## src/rtl/sort_stream16.sv

```systemverilog
// rtl/sort_stream16.sv - block-streaming front end for a combinational bitonic sorter
// Optional flush port enabled by SORT_STREAM_FLUSH_EN.
module sort_stream16 #(
  parameter int K = 16
) (
  input  logic              clk,
  input  logic              rst_n,
`ifdef SORT_STREAM_FLUSH_EN
  input  logic              flush,
`endif
  input  logic [15:0]       in_data,
  input  logic              in_dir,
  input  logic              in_valid,
  output logic              in_ready,
  output logic [16*K-1:0]   sort_in_array,
  output logic              sort_dir,
  input  logic [16*K-1:0]   sort_out_array,
  output logic [15:0]       out_data,
  output logic              out_valid,
  input  logic              out_ready,
  output logic              out_last
);

  localparam int CW = $clog2(K);
  localparam logic [CW-1:0] LAST_IDX = CW'(K - 1);

  typedef enum logic [1:0] {LOAD, SORT, DRAIN} state_t;

  state_t            state;
  logic [CW-1:0]     load_cnt;
  logic [CW-1:0]     out_cnt;
  logic [16*K-1:0]   out_buf;
  logic              flush_i;

`ifdef SORT_STREAM_FLUSH_EN
  assign flush_i = flush;
`else
  assign flush_i = 1'b0;
`endif

  // Handshake flags decode from state only; flush gates in_ready so its concurrent word is dropped.
  assign in_ready  = (state == LOAD) && !flush_i;
  assign out_valid = (state == DRAIN);
  assign out_last  = (state == DRAIN) && (out_cnt == LAST_IDX);
  assign out_data  = out_buf[16*int'(out_cnt) +: 16];

  always_ff @(posedge clk or negedge rst_n) begin
    if (!rst_n) begin
      state         <= LOAD;
      load_cnt      <= '0;
      out_cnt       <= '0;
      sort_in_array <= '0;
      sort_dir      <= 1'b0;
      out_buf       <= '0;
    end else begin
      case (state)
        LOAD: begin
          if (flush_i) begin
            load_cnt <= '0;
          end else if (in_valid) begin
            sort_in_array[16*int'(load_cnt) +: 16] <= in_data;
            if (load_cnt == '0) sort_dir <= in_dir;
            if (load_cnt == LAST_IDX) begin
              load_cnt <= '0;
              state    <= SORT;
            end else begin
              load_cnt <= load_cnt + CW'(1);
            end
          end
        end
        SORT: begin
          out_buf <= sort_out_array;
          out_cnt <= '0;
          state   <= DRAIN;
        end
        DRAIN: begin
          if (out_ready) begin
            if (out_cnt == LAST_IDX) begin
              out_cnt  <= '0;
              load_cnt <= '0;
              state    <= LOAD;
            end else begin
              out_cnt <= out_cnt + CW'(1);
            end
          end
        end
        default: state <= LOAD;
      endcase
    end
  end

endmodule

```

## config.mk

```make
export PLATFORM = asap7
export DESIGN_NAME = sort_stream16
export DESIGN_NICKNAME = d
export VERILOG_FILES = /design/src/rtl/sort_stream16.sv
export SDC_FILE = /design/constraint.sdc
export NUM_CORES = 1
export LEC_CHECK = 0
export BUFFER_PORTS_ARGS = -buffer_cell BUFx4_ASAP7_75t_R
export CAP_MARGIN = 10
export CELL_PAD_IN_SITES_DETAIL_PLACEMENT = 0
export CELL_PAD_IN_SITES_GLOBAL_PLACEMENT = 1
export CORE_MARGIN = 1
export CORE_UTILIZATION = 45
export CORNER = BC
export CTS_CLUSTER_SIZE = 20
export DETAILED_ROUTE_END_ITERATION = 8
export GPL_TIMING_DRIVEN = 0
export PLACE_DENSITY = 0.88
export SETUP_SLACK_MARGIN = 30.0
export SYNTH_ARGS = -nofsm -noshare
export SYNTH_HDL_FRONTEND = slang
export SYNTH_SLANG_ARGS = --single-unit
```

## constraint.sdc

```tcl
# times in ps, capacitances in fF
create_clock -name clk -period 220 [get_ports clk]
set_clock_uncertainty 20 [all_clocks]
set_input_delay 0 -clock clk [delete_from_list [all_inputs] [get_ports clk]]
set_output_delay 0 -clock clk [all_outputs]
set_load 3 [all_outputs]
```

### Word level (Yosys, flattened, before mapping)

Index checks and enable logic that the tools add are counted.

* register bits after elaboration: 523
* bits of input ports: 277
* output and inout bits: 276

* equal/unequal tests: 8
* $add $sub $neg: 3
* muxes and demuxes: 14
* reductions and logical operators: 10
* shifts and indexed selects: 3

Operators with widths (count)
* 256-bit bitwise mux: 1
* 16-bit by 33-bit variable shift with 256-bit output, first input constant: 1
* 16-bit by 33-bit variable part select with 256-bit output: 1
* 256-bit by 9-bit variable part select with 16-bit output: 1
* 8-bit negator with 33-bit output: 1
* 4-bit 2-to-1 mux: 6
* 4-bit one-hot mux with 2 select lines: 2
* 4-bit by 1-bit adder with 4-bit output, second input constant: 2
* 4-bit == test, second input constant: 2
* 2-bit 2-to-1 mux: 4
* 4-bit AND reduction: 2
* 2-bit by 1-bit != test with 1-bit output, second input constant: 3
* 2-bit one-hot mux with 3 select lines: 1
* 4-bit zero test: 1
* 2-bit AND reduction: 2
* 2-bit nonzero test: 2
* 3-bit AND reduction: 1
* 2-bit by 1-bit == test with 1-bit output, second input constant: 1
* 2-bit == test, second input constant: 1
* 2-bit zero test: 1
* 2-bit != test, second input constant: 1
* 1-bit logical AND: 1

### Longest topological paths before layout

Gate-level depths: netlist of run 1.

* depth in word-level cells: 4
* mapped depth: 8
* depth with buffers taken out: 5

### Worst setup path after synthesis of run 1

No wires, ideal clock.

* path kind: register -> register
* from: register state[0]
* to: register sort_in_array[108]
* setup time: 14.7 ps
* setup slack: 7.2 ps
* arrival time: 178.1 ps
* cell stages (with the launch flop): 9
* cell sequence: DFFASRHQNx1 > BUFx6f > AND2x4 > NAND2x2 > OR5x1 > BUFx3 > BUFx3 > NAND2x1 > OA21x2

* word-level cells in the longest chain between the ends: 2

Ends and longest elaborated chain
* start, declared: line 29 `state_t state;`
* start signal, assigned: line 49 `state <= LOAD;`
* start signal, assigned: line 65 `state <= SORT;`
* start signal, assigned: line 74 `state <= DRAIN;`
* 2-bit zero test
* net in_ready: line 14 `output logic in_ready,`
* 2-bit AND reduction (no source line)
* end signal, assigned by index: line 61 `sort_in_array[16*int'(load_cnt) +: 16] <= in_data;`
* end, declared: line 15 `output logic [16*K-1:0] sort_in_array,`

The timed path passes the listed nets, and every way through them passes these cells.
A chain may end at the register's enable or synchronous reset.

### Final worst setup path of run 1

* from: register out_cnt[0]
* to: output port out_data[2]

* word-level cells in the longest chain between the ends: 1

Ends and longest elaborated chain
* start, declared: line 31 `logic [CW-1:0] out_cnt;`
* start signal, assigned: line 83 `out_cnt <= out_cnt + CW'(1);`
* 256-bit by 9-bit variable part select with 16-bit output: line 45 `assign out_data = out_buf[16*int'(out_cnt) +: 16];`
* end, declared: line 18 `output logic [15:0] out_data,`

No other way between the ends.

==> reports/qor.tcl, run 1 <==
set qor(regToRegEndpoint) {load_cnt[1]}
set qor(m2_wire_length_um) 4330
set qor(hold-path-cell-count) 8
set qor(num-nets-final) 5982
set qor(drc) 0
set qor(stdcell_area_sq_um) 665
set qor(initial_utilization_pct) 45.3
set qor(clk_latency_ps) 79
set qor(m4WireLength_um) 3160
set qor(yosysSeqAreaShare_pct) 54.2
set qor(post_synth_most_frequent_cells) {DFFASRHQNx1 (523), AO21x1 (471), INVx1 (398)}
set qor(post-synth-top-area-fraction_pct) 54.2
set qor(clkSinkCount) 523
set qor(powerDensity_nw_per_um2) 33300
set qor(rows) 105
set qor(vdd_drop_max_mv) 15.2
set qor(core_sq_um) 807
set qor(drv.max_cap_violation_count) 0
set qor(drtAntennaViolNets) 0
set qor(synth_async_sr_flop_share_pct) 100
set qor(firstDrtPassIters) 8
set qor(worst_hold_path_type) {input port to register}
set qor(area_overhead_of_the_layout_relative_to_synthesis_pct) 82.0
set qor(globalRouteTotalUtil_pct) 17.1
set qor(post_drt_via_cell_ratio) 7.45
set qor(rsz0062_at_grt) {true}
set qor(timing.final.hold_violations) 70
set qor(synth-main-ff-cell) {DFFASRHQNx1}
set qor(reg2reg_slack_ps) -33
set qor(final_min_period_over_clock_period_pct) 148
set qor(synth_cells) 2572
set qor(synth_largest_area_cell) {DFFASRHQNx1}
set qor(syn_avg_cell_area_sq_um) 0.142
set qor(gp_congestion) 0.621
set qor(failed_checks) {hold timing, setup timing}
set qor(clock-root-buffer) {BUFx8}
set qor(cts.path.max_buffers) 3
set qor(drive_gt1_share_pct) 59.1
set qor(grt_pass1_vias) 31600
set qor(grt.overflow.total) 0
set qor(port-buffer-count) 552
set qor(placedInstanceArea_sq_um) 460
set qor(initialDrtViolationCount) 1447
set qor(timing.final.setup_violations) 296
set qor(startpoint_type) {register}
set qor(worst_endpoint_required_time_ps) 200
set qor(clkSlewWorstSetupHoldPaths_ps) 17
set qor(hpwlAfterDp_um) 8920
set qor(ff2ff_path_depth) 8
set qor(fin_setup_tns_ps) -3479
set qor(worst_slew_pin_slew_ps) 258
set qor(run_status) {complete, but fails checks}
set qor(yosys_cell_types) 30
set qor(worst_hold_path_startpoint) {sort_out_array[69]}
set qor(end_kind) {output pin}
set qor(total_power_mw) 22.2
set qor(n_antenna_cell) 0
set qor(finalMaxSlewViolations) 0
set qor(cts.htree.levels) 1
set qor(wire_length_of_the_first_global_routing_pass_um) 19300
set qor(synth.most_common_cell) {DFFASRHQNx1}
set qor(wl_per_cell_um) 3.13
set qor(synth.cell_area_sq_um) 366
set qor(tritoncts) {done}
set qor(clock_buffer_count_from_cts) 30
set qor(total_leakage_power_nw) 428
set qor(setup_slack_ps) -106
set qor(reg_to_reg_startpoint) {out_cnt[2]}
set qor(worstPathArrival_ps) 306
set qor(dieWidth_um) 30.5
set qor(max_freq_mhz) 3070
set qor(vias) 44500
set qor(chipHeight_um) 30.5
set qor(fin_hold_ws_ps) -8.58
set qor(ys_warn_count) 1
set qor(synth_top_cells_by_area) {DFFASRHQNx1 (54%), AO21x1 (11%), NOR2x1 (5.7%), NAND2x1 (5.5%), INVx1 (4.8%)}
set qor(postSynthRegisterBits) 523
set qor(pin_count_of_the_biggest_net_entering_global_routing) 136
set qor(m3_length_um) 9010
set qor(timing.setup.critical_path_class) {register to output pin}
set qor(io_pins) 553
set qor(drt_wl_total_um) 18700
set qor(timing.hold.worst_endpoint) {out_buf[69]}
set qor(critPathMaxFanout) 6
set qor(period_needed_ps) 326
set qor(die-area_sq_um) 930
set qor(worst_slew_margin_rel_pct) 19.5
## timing repair
| item | in CTS | in global routing |
|---|---|---|
| hold endpoints to repair | 829 | 265 |
| endpoints found under the setup margin | 537 | 746 |
| hold buffers | 816 | 996 |
| setup buffers | 63 | 52 |
| gates resized for setup | 551 | 276 |
| pin swaps | 127 | 94 |
| gates cloned | 57 | 37 |
## registers in the layout, summed over array words and instances (netlist names)
name           flops
out_buf          256
sort_in_array    256
sort_dir           1
load_cnt           4
out_cnt            4
state              2
## metrics by stage
step           worst slack [ps]  cells  hold WS, ps  utilization (%)
2_1_floorplan              10.9   3094        -36.9                -
3_3_place_gp               -193   3909        0.363             56.8
3_5_place_dp              -17.9   3913        -12.9             57.1
4_1_cts                    -101   4885        -64.6             70.4
5_1_grt                    -109   5972        -10.8             82.5
6_report                   -106   5972        -8.58             82.5
## critical path, stage by stage (launching register included)
cell         delay (ps)
DFFASRHQNx1          53
BUFx3                20
BUFx6f               16
BUFx12f              16
NAND2x1               8
OA211x2              28
AO21x1               17
OR3x1                26
AO21x2               23
BUFx6f               14
## power by group
| group | internal [mW] | switching, mW |
|---|---|---|
| logic | 6.63 | 5.66 |
| clock network | 1.26 | 1.32 |
| registers | 5.80 | 1.51 |
## logic make-up after synthesis
| kind of cell | share of synthesized area (%) |
|---|---|
| buffers and inverters | 8.91 |
| other | 0.0120 |
| AOI/OAI and AO/OA | 19.1 |
| DFF | 54.2 |
| xor gates and xnor gates | 0.0439 |
| and+or+nand+nor | 17.7 |
## worst max path at each step
stage / to / start / cells past startpoint
after floorplan: sort_in_array[102] / state[0] / 8
after global placement: out_buf[46] / rst_n / 1
after detailed placement: out_data[6] / out_cnt[0] / 7
after CTS: out_data[11] / out_cnt[0] / 7
after global routing: out_data[8] / out_cnt[0] / 9
final: out_data[2] / out_cnt[0] / 9
## layer usage
metal | vias up | part of all wire, % | track usage (%)
M1 | 14000 | - | -
M6 | 43 | 0.35 | 0.0134
M7 | - | 0.55 | 0.149
M3 | 6177 | 48 | 35.0
M5 | 108 | 11 | 5.29
M2 | 22400 | 23 | 36.4
M4 | 1774 | 17 | 7.18
## final cells by class
type,instances,area (sq um)
multi-input cells,1456,149
fillers,2887,141
tie cells,523,22.9
inverters,398,17.6
clock inverters,2,0.700
flip-flops and latches,523,198
clock buffers,34,9.58
repair buffers,2579,226
well taps,263,7.67
plain buffers,194,33.4
## cells in the final DEF (no fill, tap or decap), drive strengths merged, types with 4 or more instances in the layout
master | Yosys | routed
OR5 | 7 | 7
OA33 | 8 | 8
OR3 | 8 | 8
AND2 | 41 | 41
BUF | 194 | 2807
NAND2 | 230 | 230
OR2 | 4 | 4
OA21 | 137 | 137
AND3 | 181 | 181
INV | 398 | 398
DFFASRHQN | 523 | 523
NOR2 | 238 | 238
TIEHI | 1 | 523
OR4 | 12 | 12
AO21 | 472 | 472
OA211 | 107 | 107
(Power assumes the default switching activity.)
==> run 2: changes to the inputs <==
--- a/config.mk
+++ b/config.mk
@@ -10,12 +10,12 @@
 export CELL_PAD_IN_SITES_DETAIL_PLACEMENT = 0
 export CELL_PAD_IN_SITES_GLOBAL_PLACEMENT = 1
 export CORE_MARGIN = 1
-export CORE_UTILIZATION = 45
+export CORE_UTILIZATION = 48
 export CORNER = BC
 export CTS_CLUSTER_SIZE = 20
 export DETAILED_ROUTE_END_ITERATION = 8
 export GPL_TIMING_DRIVEN = 0
-export PLACE_DENSITY = 0.88
+export PLACE_DENSITY = 0.93
 export SETUP_SLACK_MARGIN = 30.0
 export SYNTH_ARGS = -nofsm -noshare
 export SYNTH_HDL_FRONTEND = slang
==> constraint.sdc (replaced) <==
# times in ps, capacitances in fF
create_clock -name clk -period 390 [get_ports clk]
set_clock_uncertainty 20 [all_clocks]
set_input_delay 0 -clock clk [delete_from_list [all_inputs] [get_ports clk]]
set_output_delay 0 -clock clk [all_outputs]
set_load 3 [all_outputs]
==> reports/qor.tcl, run 2 (same netlist as run 1, synthesis figures left out) <==
set qor(wire_length_of_the_first_global_routing_pass_um) 18300
set qor(chipHeight_um) 29.6
set qor(drc) 0
set qor(tritoncts) {done}
set qor(m3_length_um) 7980
set qor(dieWidth_um) 29.6
set qor(m4WireLength_um) 3240
set qor(initialDrtViolationCount) 1513
set qor(finalMaxSlewViolations) 45
set qor(grt.overflow.total) 0
set qor(gp_congestion) 0.626
set qor(timing.final.setup_violations) 0
set qor(io_pins) 553
set qor(critPathMaxFanout) 10
set qor(clkSinkCount) 523
set qor(port-buffer-count) 552
set qor(ff2ff_path_depth) 8
set qor(layout_commonest_cell) {BUFx2}
set qor(n_antenna_cell) 0
set qor(clock_buffer_count_from_cts) 30
set qor(num-nets-final) 5700
set qor(reg_to_reg_startpoint) {state[1]}
set qor(clk_latency_ps) 79
set qor(worst_endpoint_required_time_ps) 370
set qor(worst_slew_margin_rel_pct) -16.1
set qor(total_leakage_power_nw) 329
set qor(run_status) {complete, but fails checks}
set qor(clkSlewWorstSetupHoldPaths_ps) 19
set qor(vdd_drop_max_mv) 9.55
set qor(failed_checks) {hold timing, slew limit}
set qor(vias) 42200
set qor(die-area_sq_um) 876
set qor(worstPathArrival_ps) 329
set qor(period_needed_ps) 349
set qor(placedInstanceArea_sq_um) 454
set qor(cts.htree.levels) 1
set qor(final_min_period_over_clock_period_pct) 89.4
set qor(end_kind) {output pin}
set qor(m2_wire_length_um) 3870
set qor(hold-path-cell-count) 7
set qor(drt_wl_total_um) 17000
set qor(globalRouteTotalUtil_pct) 17.2
set qor(powerDensity_nw_per_um2) 20100
set qor(worst_hold_path_type) {input port to register}
set qor(reg2reg_slack_ps) 118
set qor(final_cell_mix) {BUFx2 (1,893), BUFx4 (551), DFFASRHQNx1 (523), TIEHIx1 (523), AO21x1 (471)}
set qor(drv.max_cap_violation_count) 0
set qor(cp-endpoint) {out_data[1]}
set qor(startpoint_type) {register}
set qor(drtAntennaViolNets) 0
set qor(area_overhead_of_the_layout_relative_to_synthesis_pct) 62.0
set qor(placed_cells) 3903
set qor(fin_hold_ws_ps) -25.7
set qor(hpwlAfterDp_um) 9010
set qor(firstDrtPassIters) 5
set qor(regToRegEndpoint) {out_buf[109]}
set qor(drive_gt1_share_pct) 52.3
set qor(core_sq_um) 751
set qor(timing.setup.critical_path_class) {register to output pin}
set qor(rsz0062_at_grt) {false}
set qor(initial_utilization_pct) 48.7
set qor(seq_area_sq_um) 198
set qor(clock-root-buffer) {BUFx8}
set qor(filler_cell_count) 2890
set qor(pin_count_of_the_biggest_net_entering_global_routing) 134
set qor(rows) 101
set qor(multi_input_comb_area_sq_um) 135
set qor(grt_pass1_vias) 30300
set qor(worst_slew_pin_slew_ps) 371
set qor(reg_top3) {out_buf x256, sort_in_array x256}
set qor(total_power_mw) 11.9
set qor(max_freq_mhz) 2870
set qor(post_drt_via_cell_ratio) 7.43
set qor(wl_per_cell_um) 2.99
set qor(fin_util_pct) 78.8
set qor(stdcell_area_sq_um) 592
set qor(timing.final.hold_violations) 79
set qor(fin_setup_tns_ps) 0
set qor(cts.path.max_buffers) 3
set qor(cp_launch_point) {out_cnt[0]}
set qor(stdcell_count) 5681
==> run 2: cell types whose count changed in the layout (fill, tap and decap cells not counted), sizes merged <==
cell,change
CKINVDC,-2
BUF,-280
INV,+1
==> run 2: what timing repair did <==
action / CTS / global route
hold buffers: 791 / 948
hold endpoints to repair: 961 / 442
setup buffers: 0 / 0
==> run 2: worst min path at each step <==
stage / from / end / slack (ps)
finish: sort_out_array[123] / out_buf[123] / -26
global route: sort_out_array[123] / out_buf[123] / -26
CTS: sort_out_array[252] / out_buf[252] / -73
detailed placement: rst_n / out_buf[26] / -13
global placement: in_dir / sort_dir / 0.3
floorplan: rst_n / load_cnt[0] / -37
==> run 2: layout make-up <==
type / count / area share (%)
Clock buffer: 36 / 1.76
Sequential cell: 523 / 33.5
Multi-Input combinational cell: 1456 / 22.7
Clock inverter: 1 / 0.0172
Inverter: 398 / 2.94
Tie cell: 523 / 3.86
Timing Repair Buffer: 2297 / 31.4
Buffer: 194 / 2.56
Tap cell: 253 / 1.25
==> run 2: critical path, stage by stage, from the launching register on <==
cell         delay [ps]
DFFASRHQNx1          48
BUFx3                26
BUFx3                28
BUFx2                32
OA211x2              30
OR5x1                39
OA21x2               19
BUFx4                21
==> run 2: metal layers <==
| layer | up-vias | part of all wire (%) | GRT usage (%) |
|---|---|---|---|
| M2 | 21100 | 23 | 37.7 |
| M6 | 21 | 0.25 | 0 |
| M1 | 13400 | - | - |
| M4 | 1468 | 19 | 7.29 |
| M5 | 71 | 11 | 5.74 |
| M7 | - | 0.32 | 0 |
| M3 | 6072 | 47 | 34.3 |
==> run 2: metrics by stage <==
stage	hold WS, ps	worst slack, ps
final	-25.7	41.4
after global routing	-26.2	42.4
after CTS	-73.0	51.8
after detailed placement	-12.6	135
after global placement	0.322	-30.3
after floorplan	-36.9	177
==> run 2: report_power, final <==
group	leakage, nW	switching [mW]	internal [mW]
Clock	10.5	0.734	0.762
Sequential	58.8	0.700	3.28
Combinational	260	3.08	3.37
